## config.mk

```make
export PLATFORM = ihp-sg13g2
export DESIGN_NAME = button_repeat_pulser
export DESIGN_NICKNAME = d
export VERILOG_FILES = /design/src/rtl/button_repeat_pulser.sv
export SDC_FILE = /design/constraint.sdc
export NUM_CORES = 1
export LEC_CHECK = 0
export BUFFER_PORTS_ARGS = -buffer_cell sg13g2_buf_4
export CAP_MARGIN = 30
export CORE_MARGIN = 25
export CORE_UTILIZATION = 60
export DETAILED_ROUTE_END_ITERATION = 7
export GPL_TIMING_DRIVEN = 0
export PLACE_DENSITY = 0.8
export SLEW_MARGIN = 20
export SYNTH_ARGS = -nofsm -noshare
export SYNTH_HDL_FRONTEND = slang
export SYNTH_SLANG_ARGS = --single-unit
```

## constraint.sdc

```tcl
create_clock -name clk -period 2.29 [get_ports clk]
set_clock_uncertainty 0.15 [all_clocks]
set_input_delay 0.3435 -clock clk [delete_from_list [all_inputs] [get_ports clk]]
set_output_delay 0.3435 -clock clk [all_outputs]
set_load 0.005 [all_outputs]
```

## src/rtl/button_repeat_pulser.sv

```systemverilog
// Purpose: synchronise and debounce one raw push-button, emit a one-cycle move pulse on press plus auto-repeat while held.
// Latency: press first sampled at edge N -> o_pulse high after edge N+1+DEBOUNCE_CYCLES; repeats every HOLD/REPEAT cycles.
// Backpressure: none; pulses are fire-and-forget, the consumer must accept o_pulse on the cycle it is high.
module button_repeat_pulser #(
    parameter int DEBOUNCE_CYCLES = 250_000,
    parameter int HOLD_CYCLES     = 12_500_000,
    parameter int REPEAT_CYCLES   = 3_125_000
) (
    input  logic clk,
    input  logic rst,
    input  logic i_button,
    input  logic i_repeat_en,
    output logic o_pulse,
    output logic o_held
);

    localparam int DW   = $clog2(DEBOUNCE_CYCLES);
    localparam int TMAX = (HOLD_CYCLES > REPEAT_CYCLES) ? HOLD_CYCLES : REPEAT_CYCLES;
    localparam int TW   = $clog2(TMAX);

    localparam logic [DW-1:0] DB_LAST   = DW'(DEBOUNCE_CYCLES - 1);
    localparam logic [TW-1:0] HOLD_LAST = TW'(HOLD_CYCLES - 1);
    localparam logic [TW-1:0] REP_LAST  = TW'(REPEAT_CYCLES - 1);

    typedef enum logic [1:0] {
        ST_IDLE   = 2'd0,
        ST_HOLD   = 2'd1,
        ST_REPEAT = 2'd2
    } state_t;

    logic          r_s1;
    logic          r_s2;
    logic [DW-1:0] r_dcnt;
    logic          r_db;
    logic [TW-1:0] r_tmr;
    logic          r_pulse;
    state_t        r_state;

    logic          w_dbnc_expire;
    logic          w_db_rise;
    logic          w_db_fall;
    logic          w_hold_exp;
    logic          w_rep_exp;
    state_t        w_state_nxt;
    logic          w_pulse_nxt;
    logic [TW-1:0] w_tmr_nxt;

    // Two-flop synchroniser for the asynchronous button level.
    always_ff @(posedge clk) begin
        if (!rst) begin
            r_s1 <= 1'b0;
            r_s2 <= 1'b0;
        end else begin
            r_s1 <= i_button;
            r_s2 <= r_s1;
        end
    end

    // The debounced level flips on the edge that completes a full run of disagreeing samples.
    // Rise/fall are derived from that flip condition so the FSM reacts on the same edge db changes.
    assign w_dbnc_expire = (r_s2 != r_db) && (r_dcnt == DB_LAST);
    assign w_db_rise     = w_dbnc_expire &&  r_s2;
    assign w_db_fall     = w_dbnc_expire && !r_s2;

    // Debounce counter: counts consecutive disagreeing samples, any agreement restarts it.
    always_ff @(posedge clk) begin
        if (!rst) begin
            r_dcnt <= '0;
            r_db   <= 1'b0;
        end else if (r_s2 == r_db) begin
            r_dcnt <= '0;
        end else if (w_dbnc_expire) begin
            r_db   <= r_s2;
            r_dcnt <= '0;
        end else begin
            r_dcnt <= r_dcnt + 1'b1;
        end
    end

    assign w_hold_exp = (r_tmr == HOLD_LAST);
    assign w_rep_exp  = (r_tmr == REP_LAST);

    // FSM state, repeat timer and pulse register.
    always_ff @(posedge clk) begin
        if (!rst) begin
            r_state <= ST_IDLE;
            r_tmr   <= '0;
            r_pulse <= 1'b0;
        end else begin
            r_state <= w_state_nxt;
            r_tmr   <= w_tmr_nxt;
            r_pulse <= w_pulse_nxt;
        end
    end

    // Next-state: a debounced release always wins over any timer expiry.
    always_comb begin
        w_state_nxt = r_state;
        case (r_state)
            ST_IDLE: begin
                if (w_db_rise) w_state_nxt = ST_HOLD;
            end
            ST_HOLD: begin
                if (w_db_fall)                      w_state_nxt = ST_IDLE;
                else if (w_hold_exp && i_repeat_en) w_state_nxt = ST_REPEAT;
            end
            ST_REPEAT: begin
                if (w_db_fall)         w_state_nxt = ST_IDLE;
                else if (!i_repeat_en) w_state_nxt = ST_HOLD;
            end
            default: w_state_nxt = ST_IDLE;
        endcase
    end

    // Outputs: pulse and timer update. Leaving REPEAT for HOLD parks the timer at the hold
    // expiry value so re-enabling repeat fires on the very next edge.
    always_comb begin
        w_pulse_nxt = 1'b0;
        w_tmr_nxt   = r_tmr;
        case (r_state)
            ST_IDLE: begin
                if (w_db_rise) begin
                    w_pulse_nxt = 1'b1;
                    w_tmr_nxt   = '0;
                end
            end
            ST_HOLD: begin
                if (w_db_fall) begin
                    w_tmr_nxt = '0;
                end else if (w_hold_exp) begin
                    if (i_repeat_en) begin
                        w_pulse_nxt = 1'b1;
                        w_tmr_nxt   = '0;
                    end
                end else begin
                    w_tmr_nxt = r_tmr + 1'b1;
                end
            end
            ST_REPEAT: begin
                if (w_db_fall) begin
                    w_tmr_nxt = '0;
                end else if (!i_repeat_en) begin
                    w_tmr_nxt = HOLD_LAST;
                end else if (w_rep_exp) begin
                    w_pulse_nxt = 1'b1;
                    w_tmr_nxt   = '0;
                end else begin
                    w_tmr_nxt = r_tmr + 1'b1;
                end
            end
            default: begin
                w_tmr_nxt = '0;
            end
        endcase
    end

    assign o_pulse = r_pulse;
    assign o_held  = r_db;

endmodule

```

==> results.cfg, run 1 <==
[placed_design]
dp_hpwl_um = 6811
gp_congestion = 0.4796
port_buffers = 5
placedCellCount = 388

[cts]
clockBufferDepth = 2
clk_pin_slew_ns = 0.05
insertion_delay_ns = 0.23
root_buffer = buf_4
clock_sinks = 48
cts_tree = built
cts_hold_buf = 0
cts_made_buffers = 9
h-tree-depth = 3

[cells_and_area]
layout_common_cells = dfrbpq_1 (48), tiehi (48), nor2_1 (46), a21oi_1 (28), nand2_1 (27)
instances_no_fill = 400
syn_to_final_growth_pct = 12.78
multiInputGateArea_um2 = 2506
antenna_cells = 0
drive_gt1_share_pct = 5.750
regArea_um2 = 2351
fill_cells = 382
final_nets = 406

[critical_path]
end_kind = register
worst_path_dominant_cell_family = simple AND/OR/NAND/NOR gates
r2r_slack_ns = 0.13
crit_fanout = 8
worst_setup_path_start_kind = register
worstSetupPathType = reg -> reg
crit_chain = or4_1, nor4_2, and2_1, and4_1, buf_4, buf_1, or2_1, buf_4, buf_1, a22oi_1, o21ai_1
critPathArrivalTime_ns = 2.10
max_stage_delay_ns = 0.25
cp_slowest_cell = or4_1
cp.required_ns = 2.24
crit_buf_inv = 4

[worst_hold_path]
hold_path_class = in -> reg

[die]
start_util_pct = 63.55
die_area_um2 = 20060
core_area_um2 = 7929
io_pins = 6
n_tap_cell = 0
num_rows = 23
die_h_um = 141.6
fp.dieW_um = 141.6

[global_route]
first_global_vias = 2431
antenna_found_initial = 0
grt_max_degree = 9
grt_use_total_pct = 6.206
grt_overflow_total = 0
grt_pass1_wl_um = 14230

[pwr]
clock_power_share_pct = 21.0
ir_worst_vdd_v = 0.004254
p_seq_share_pct = 77.0
switching_share_pct = 12.80
p_leak_nw = 158.6
power_switching_w = 0.0001886
p_comb_share_pct = 2.0
fin_total_pwr_w = 0.001473
cellPowerDensity_nw_per_um2 = 259.2
p_int_w = 0.001284

[sta]
setup_viol = 0
fanout_violations = 0
tightestPinTransition_ns = 0.4642
rsz0062_at_grt = no
fin_tns_setup_ns = 0
fin_crit_sh_pct = 94.24
slew_violations = 0
hold_viol = 0
fin_crit_ns = 2.158
maxSlewHeadroom_pct = 81.49
fmax_mhz = 463.4

[routing]
first_pass_iters = 4
top_layer_used = Metal5
routed_wl_um = 8542
dr_wl_metal4_um = 645
route.detailed.drc = 0
wl_per_cell_um = 21.36
vias = 2464
wl_metal2_um = 4533
metal3_length_um = 3358
vias_per_cell = 6.160
drtIter0Drc = 276
ant_nets = 0

[synthesis]
synth_seq_area_share_pct = 46.67
synthCells = 327
synth_area_um2 = 5039
synthDistinctLibCells = 31
synth_seq_cells = 48
yosysWarningCount = 1
synth_area_per_cell_um2 = 15.41

[outcome]
status = completed

[job]
drv_cap = 0
==> worst register-to-register path, stage delays in order (launching register included) <==
cell and delay (ns):
dfrbpq_1 0.21, or4_1 0.25, nor4_2 0.20, and2_1 0.16
and4_1 0.17, buf_4 0.10, buf_1 0.16, or2_1 0.13
buf_4 0.09, buf_1 0.19, a22oi_1 0.12, o21ai_1 0.10
==> power by group through the flow <==
stage / Combinational [W] / Sequential [W] / Clock (W)
after floorplan: 0.0000185 / 0.00115 / 0
final: 0.0000292 / 0.00113 / 0.000310
after global routing: 0.0000340 / 0.00113 / 0.000354
after global placement: 0.0000262 / 0.00115 / 0
after detailed placement: 0.0000278 / 0.00115 / 0
after CTS: 0.0000279 / 0.00113 / 0.000325
==> layer usage <==
| metal | track usage, % | vias up |
|---|---|---|
| Metal4 | 0.8170 | 2 |
| Metal5 | 0 | - |
| Metal1 | - | 1281 |
| Metal3 | 9.036 | 123 |
| Metal2 | 15.90 | 1058 |
==> synthesized netlist by cell type <==
master / n / share of area [%]
dfrbpq_1: 48 / 47
or4_1: 1 / 0.29
nand2_1: 27 / 3.9
nand4_1: 9 / 1.9
nor2b_1: 7 / 1.3
a221oi_1: 4 / 1.2
a22oi_1: 6 / 1.3
xor2_1: 9 / 2.6
nand3_1: 17 / 3.1
nor3_1: 12 / 2.2
o21ai_1: 15 / 2.7
and3_1: 7 / 1.8
a21o_1: 2 / 0.50
and4_1: 10 / 2.9
nand2b_1: 7 / 1.3
tiehi: 1 / 0.14
nor2_1: 46 / 6.6
nor2_2: 1 / 0.22
mux2_1: 1 / 0.36
buf_1: 8 / 1.2
buf_2: 2 / 0.36
nor4_1: 10 / 2.2
and2_1: 6 / 1.1
or2_1: 6 / 1.1
a21oi_1: 28 / 5.0
nand3b_1: 1 / 0.25
and3_2: 1 / 0.25
xnor2_1: 18 / 5.2
inv_1: 12 / 1.3
buf_4: 3 / 0.86
or3_1: 2 / 0.50
==> sequential cells by signal (all words and copies together), names as in the netlist <==
signal,count
r_s1,1
r_s2,1
o_pulse,1
r_dcnt,18
o_held,1
r_tmr,24
r_state,2
==> through the flow <==
step / setup slack, ns / hold WS (ns) / area, µm² / util, %
finish: 0.1319 / 0.1138 / 5683 / 71.67
global route: 0.03064 / 0.09102 / 5683 / 71.67
CTS: 0.07098 / 0.1016 / 5648 / 71.24
detailed placement: 0.09821 / 0.1056 / 5518 / 69.59
global placement: 0.4412 / 0.1005 / 5452 / 68.76
floorplan: 0.6819 / 0.09903 / 5380 / -
==> final timing paths <==
path                          start                     end  depth (start not counted)
max          r_tmr[22]$_SDFFE_PN0P_  r_tmr[12]$_SDFFE_PN0P_                         11
min                        i_button         r_s1$_SDFF_PN0_                          2
max reg2reg  r_tmr[22]$_SDFFE_PN0P_  r_tmr[12]$_SDFFE_PN0P_                         11
min reg2reg         r_s1$_SDFF_PN0_         r_s2$_SDFF_PN0_                          1
==> final cells by class <==
class / instances / area share, %
Buffer: 13 / 2.107
Sequential cell: 48 / 41.38
Timing Repair Buffer: 17 / 2.842
Clock buffer: 9 / 2.299
Multi-Input combinational cell: 253 / 44.09
Inverter: 12 / 1.149
Tie cell: 48 / 6.130
==> repair_timing <==
| item | in CTS | in global routing |
|---|---|---|
| setup endpoints to repair | 0 | 6 |
| setup buffers | 0 | 3 |
| gates resized for setup | 0 | 1 |
==> kinds of logic after synthesis <==
family / share of synthesized area (%)
other cells: 0.1440
flops: 46.67
mux: 0.3601
simple gates: 30.68
xor+xnor: 7.779
compound gates: 10.69
buf+inv: 3.673
Note: power is estimated with default switching activity, not from simulation.
==> run 2: changes to the inputs <==
--- a/config.mk
+++ b/config.mk
@@ -7,11 +7,13 @@
 export LEC_CHECK = 0
 export BUFFER_PORTS_ARGS = -buffer_cell sg13g2_buf_4
 export CAP_MARGIN = 30
+export CELL_PAD_IN_SITES_DETAIL_PLACEMENT = 2
+export CELL_PAD_IN_SITES_GLOBAL_PLACEMENT = 2
 export CORE_MARGIN = 25
-export CORE_UTILIZATION = 60
+export CORE_UTILIZATION = 42
 export DETAILED_ROUTE_END_ITERATION = 7
 export GPL_TIMING_DRIVEN = 0
-export PLACE_DENSITY = 0.8
+export PLACE_DENSITY_LB_ADDON = 0.1
 export SLEW_MARGIN = 20
 export SYNTH_ARGS = -nofsm -noshare
 export SYNTH_HDL_FRONTEND = slang
==> constraint.sdc (replaced) <==
create_clock -name clk -period 2.46 [get_ports clk]
set_clock_uncertainty 0.15 [all_clocks]
set_input_delay 0.369 -clock clk [delete_from_list [all_inputs] [get_ports clk]]
set_output_delay 0.369 -clock clk [all_outputs]
set_load 0.005 [all_outputs]
==> run 2 against run 1 <==
Clock-buffer cell count is the same. First-iteration DRC count shrank 47%. Final cell count shrank 0.75%. Sequential power shrank 7%. Largest cell class unchanged. Register-to-register slack gained 0.16 ns. Sequential share of layout area grew 0.25 points. Combinational power is essentially flat. Fmax shrank 0.29%. Critical path depth shrank 1. Core utilization shrank 23 points. Hold slack gained 0.0078 ns. Routed wire length grew 25%.
==> results.cfg, run 2 (synthesized netlist as in run 1, its figures left out) <==
[sta]
fin_tns_setup_ns = 0
hold_viol = 0
fanout_violations = 0
fin_crit_ns = 2.164
slew_violations = 0
rsz0062_at_grt = no
fmax_mhz = 462.0
tightestPinTransition_ns = 0.4456
setup_viol = 0
fin_crit_sh_pct = 87.98
maxSlewHeadroom_pct = 82.23

[routing]
vias_per_cell = 6.159
route.detailed.drc = 0
drtIter0Drc = 145
wl_per_cell_um = 26.86
dr_wl_metal4_um = 89
first_pass_iters = 5
vias = 2445
routed_wl_um = 10660
metal3_length_um = 5051
wl_metal2_um = 5524
ant_nets = 0

[cells_and_area]
regArea_um2 = 2351
final_nets = 403
antenna_cells = 0
fin_util_pct = 48.98
largestRegisters = r_tmr: 24 flops, r_dcnt: 18 flops, r_state: 2 flops
largest_register_ffs = 24
top_register = r_tmr
fill_cells = 772
multiInputGateArea_um2 = 2495
final_cell_area_um2 = 5648
syn_to_final_growth_pct = 12.10
layout_common_cells = dfrbpq_1 (48), tiehi (48), nor2_1 (46), a21oi_1 (28), nand2_1 (27)
drive_gt1_share_pct = 5.290
instances_no_fill = 397

[cts]
clock_sinks = 48
clk_pin_slew_ns = 0.05
cts_made_buffers = 9
ctsResizeCount = 0
clockBufferDepth = 2
cts_setup_buffers = 0
insertion_delay_ns = 0.24
h-tree-depth = 3
cts_tree = built
root_buffer = buf_4
cts_hold_buf = 0

[pwr]
cellPowerDensity_nw_per_um2 = 246.8
ir_worst_vdd_v = 0.003011
p_leak_nw = 371.3
fin_total_pwr_w = 0.001394

[worst_hold_path]
hold_path_class = reg -> reg

[placed_design]
gp_congestion = 0.4424
placedCellCount = 388
dpl_cell_area_um2 = 5518
dp_hpwl_um = 8244
port_buffers = 5

[die]
die_h_um = 159.5
num_rows = 28
start_util_pct = 43.69
fp.dieW_um = 159.5
die_area_um2 = 25450
n_tap_cell = 0
io_pins = 6
core_area_um2 = 11530

[critical_path]
end_kind = register
worst_setup_path_start_kind = register
critPathArrivalTime_ns = 2.12
worstSetupPathType = reg -> reg
crit_fanout = 8
cp.required_ns = 2.42

[global_route]
grt_use_total_pct = 5.944
first_global_vias = 2745
grt_overflow_total = 0
grt_max_degree = 9
grt_pass1_wl_um = 17690
antenna_found_initial = 0

[job]
drv_cap = 0

[outcome]
status = completed
-- run 2: path summary, 6_finish.rpt --
path | end | slack [ns] | cells after the start | from
worst min register to register | r_s2$_SDFF_PN0_ | 0.12 | 1 | r_s1$_SDFF_PN0_
worst max register to register | r_tmr[15]$_SDFFE_PN0P_ | 0.30 | 10 | r_dcnt[1]$_SDFF_PP0_
worst max-delay path | r_tmr[15]$_SDFFE_PN0P_ | 0.30 | 10 | r_dcnt[1]$_SDFF_PP0_
worst min-delay path | r_s2$_SDFF_PN0_ | 0.12 | 1 | r_s1$_SDFF_PN0_
-- run 2: cell type report --
type,count,share of cell area [%]
Clock buffer,9,2.313
Sequential cell,48,41.63
Tie cell,48,6.168
Inverter,12,1.156
Buffer,13,2.120
Timing Repair Buffer,14,2.441
Multi-Input combinational cell,253,44.17
-- run 2: critical path, stage by stage, from the launching register on --
cell      delay, ns
dfrbpq_1       0.23
and4_1         0.17
buf_2          0.12
and3_1         0.16
nand4_1        0.32
and4_1         0.18
buf_4          0.08
buf_1          0.17
nor3_1         0.18
nand2b_1       0.18
a22oi_1        0.09
-- run 2: power by group --
part           internal [W]  switching (W)
clock              0.000135       0.000176
sequential          0.00105    0.000000949
combinational    0.00000666      0.0000226
-- run 2: per-layer routing --
layer,GRT usage [%],up-vias,share of wire [%]
Metal1,-,1273,-
Metal2,14.48,1147,52
Metal3,9.790,25,47
Metal4,0,0,0.83
Metal5,0,-,0
-- run 2: per-stage QoR --
step / setup WS [ns] / hold slack (ns)
after floorplan: 0.8519 / 0.09903
after global placement: 0.5369 / 0.1079
after detailed placement: 0.2953 / 0.1132
after CTS: 0.2641 / 0.1216
after global routing: 0.1283 / 0.1088
final: 0.2957 / 0.1216
==> run 3: changes to the inputs <==
--- a/config.mk
+++ b/config.mk
@@ -5,12 +5,13 @@
 export SDC_FILE = /design/constraint.sdc
 export NUM_CORES = 1
 export LEC_CHECK = 0
+export ABC_AREA = 1
 export BUFFER_PORTS_ARGS = -buffer_cell sg13g2_buf_4
 export CAP_MARGIN = 30
 export CELL_PAD_IN_SITES_DETAIL_PLACEMENT = 2
 export CELL_PAD_IN_SITES_GLOBAL_PLACEMENT = 2
 export CORE_MARGIN = 25
-export CORE_UTILIZATION = 42
+export CORE_UTILIZATION = 40
 export DETAILED_ROUTE_END_ITERATION = 7
 export GPL_TIMING_DRIVEN = 0
 export PLACE_DENSITY_LB_ADDON = 0.1
==> run 3 against run 2 <==
Flip-flop and latch count unchanged. Non-clock buffer count down 8. Final cell count up 6.3%. Sequential share of layout area up 0.93 points. Largest cell class is now flip-flops and latches. Clock power about the same. Sequential power about the same. Synthesized cell count up 8.3%. Critical path type unchanged. Register-to-register slack worse by 0.04 ns. Combinational power down 13%. Largest power group unchanged.
==> results.cfg, run 3 <==
[placed_design]
gp_congestion = 0.4657
dp_hpwl_um = 8514
dpl_cell_area_um2 = 5394
port_buffers = 4
dpl_worst_slack_ns = 0.2722

[sta]
fin_crit_ns = 2.201
fin_tns_setup_ns = 0
fmax_mhz = 454.3
rsz0062_at_grt = no
maxSlewHeadroom_pct = 88.64
hold_viol = 0
fanout_violations = 0
slew_violations = 0
fin_crit_sh_pct = 89.47
fin_ws_ns = 0.2589
tightestPinTransition_ns = 0.2849
setup_viol = 0

[critical_path]
r2r-start = r_dcnt[2]$_SDFF_PP0_
worstSetupPathType = reg -> reg
worst_setup_path_start_kind = register
crit_chain = inv_8, nor3_2, nand4_1, nor2_1, nand2_2, nand2_1, nor2_1, buf_1, nor2_2, buf_4, buf_1, o21ai_1, and3_1
cp_slowest_cell = dfrbpq_1
max_stage_delay_ns = 0.25
crit_fanout = 8
crit_start = r_dcnt[2]$_SDFF_PP0_
end_kind = register
critPathArrivalTime_ns = 2.18
cp.required_ns = 2.44

[synthesis]
synthDistinctLibCells = 31
yosysWarningCount = 1
synth_area_um2 = 4937
synthCells = 354
ys_top_cells_by_area = dfrbpq_1 (48%), nor2_1 (8.5%), nand2_1 (6.2%)
synth_area_per_cell_um2 = 13.95
yosysMostFrequentCell = nor2_1
synth_largest_area_cell = dfrbpq_1
synthDominantCellAreaShare_pct = 47.63
synth_seq_cells = 48
synth_seq_area_share_pct = 47.63
synthTopCellsByCount = nor2_1 (58), dfrbpq_1 (48), inv_1 (46)
synthFlopType = dfrbpq_1

[die]
io_pins = 6
n_tap_cell = 0
fp.dieW_um = 161.1
start_util_pct = 40.79
die_area_um2 = 25950
core_area_um2 = 12100
die_h_um = 161.1
num_rows = 29

[cts]
h-tree-depth = 3
cts_setup_buffers = 0
cts_hold_buf = 0
cts_made_buffers = 9
clk_pin_slew_ns = 0.05
cts_tree = built
insertion_delay_ns = 0.24
root_buffer = buf_4
clock_sinks = 48
clockBufferDepth = 2
ctsResizeCount = 0

[routing]
vias = 2455
vias_per_cell = 5.818
metal3_length_um = 4269
dr_wl_metal4_um = 215
top_layer_used = Metal4
route.detailed.drc = 0
wl_per_cell_um = 24.82
routed_wl_um = 10470
wl_metal2_um = 5988
drtIter0Drc = 88
ant_nets = 0
first_pass_iters = 4

[global_route]
antenna_found_initial = 0
grt_pass1_wl_um = 17020
grt_max_degree = 9
grt_use_total_pct = 5.787
grt_overflow_total = 0
first_global_vias = 2694

[cells_and_area]
largestRegisters = r_tmr: 24 flops, r_dcnt: 18 flops, r_state: 2 flops
final_cell_area_um2 = 5525
final_nets = 428
fill_cells = 851
largest_register_ffs = 24
drive_gt1_share_pct = 9.953
syn_to_final_growth_pct = 11.91
mostFrequentLayoutCell = nor2_1
fin_util_pct = 45.65
antenna_cells = 0
layout_common_cells = nor2_1 (58), dfrbpq_1 (48), tiehi (48), inv_1 (46), nand2_1 (42)
top_register = r_tmr

[pwr]
fin_total_pwr_w = 0.001389
cellPowerDensity_nw_per_um2 = 251.3
ir_worst_vdd_v = 0.003412
p_leak_nw = 408.6

[worst_hold_path]
hold_path.startpoint = r_s1$_SDFF_PN0_
hold_path_class = reg -> reg

[outcome]
status = completed

[job]
drv_cap = 0
run 3: path summary, 6_finish.rpt:
| path | cells past startpoint | to | slack, ns |
|---|---|---|---|
| max reg2reg | 13 | r_tmr[19]$_SDFFE_PN0P_ | 0.26 |
| min | 2 | r_s2$_SDFF_PN0_ | 0.12 |
| max | 13 | r_tmr[19]$_SDFFE_PN0P_ | 0.26 |
| min reg2reg | 2 | r_s2$_SDFF_PN0_ | 0.12 |
run 3: final cells by class:
class,count,area [µm²],area share [%]
Buffer,7,67.13,1.215
Clock buffer,9,130.6,2.365
Inverter,51,297.6,5.386
Multi-Input combinational cell,247,2214,40.07
Sequential cell,48,2351,42.56
Tie cell,48,348.4,6.305
Timing Repair Buffer,12,116.1,2.102
run 3: where the power goes:
part | internal, W | total (W) | switching, W
clock network | 0.000135 | 0.000309 | 0.000174
registers | 0.00105 | 0.00105 | 0.000000684
logic | 0.00000474 | 0.0000254 | 0.0000206
total | 0.00119 | 0.00139 | 0.000195
run 3: kinds of logic (layout without fill, tap and decap cells):
group	after synthesis	in the layout	share of synthesized area [%]
flops	48	48	47.63
buf+inv	58	79	7.387
other cells	1	48	0.1470
xor+xnor	4	4	1.176
compound gates	52	52	9.848
simple gates	191	191	33.81
run 3: critical path, delay by kind of cell (launching register included):
kind / cells / cell delay, ns
AO/OA/AOI/OAI: 1 / 0.10
AND/OR/NAND/NOR: 8 / 1.04
buffers and inverters: 4 / 0.54
flip-flops: 1 / 0.25
run 3: metrics by stage:
step,hold WS (ns),std cells
3_5_place_dp,0.1092,413
4_1_cts,0.1125,422
2_1_floorplan,0.09123,401
5_1_grt,0.1042,422
3_3_place_gp,0.09592,405
6_report,0.1168,422
run 3: metal layers:
metal,up-vias,GRT usage (%)
Metal1,1290,-
Metal2,1135,15.95
Metal3,30,8.115
Metal4,0,0
Metal5,-,0
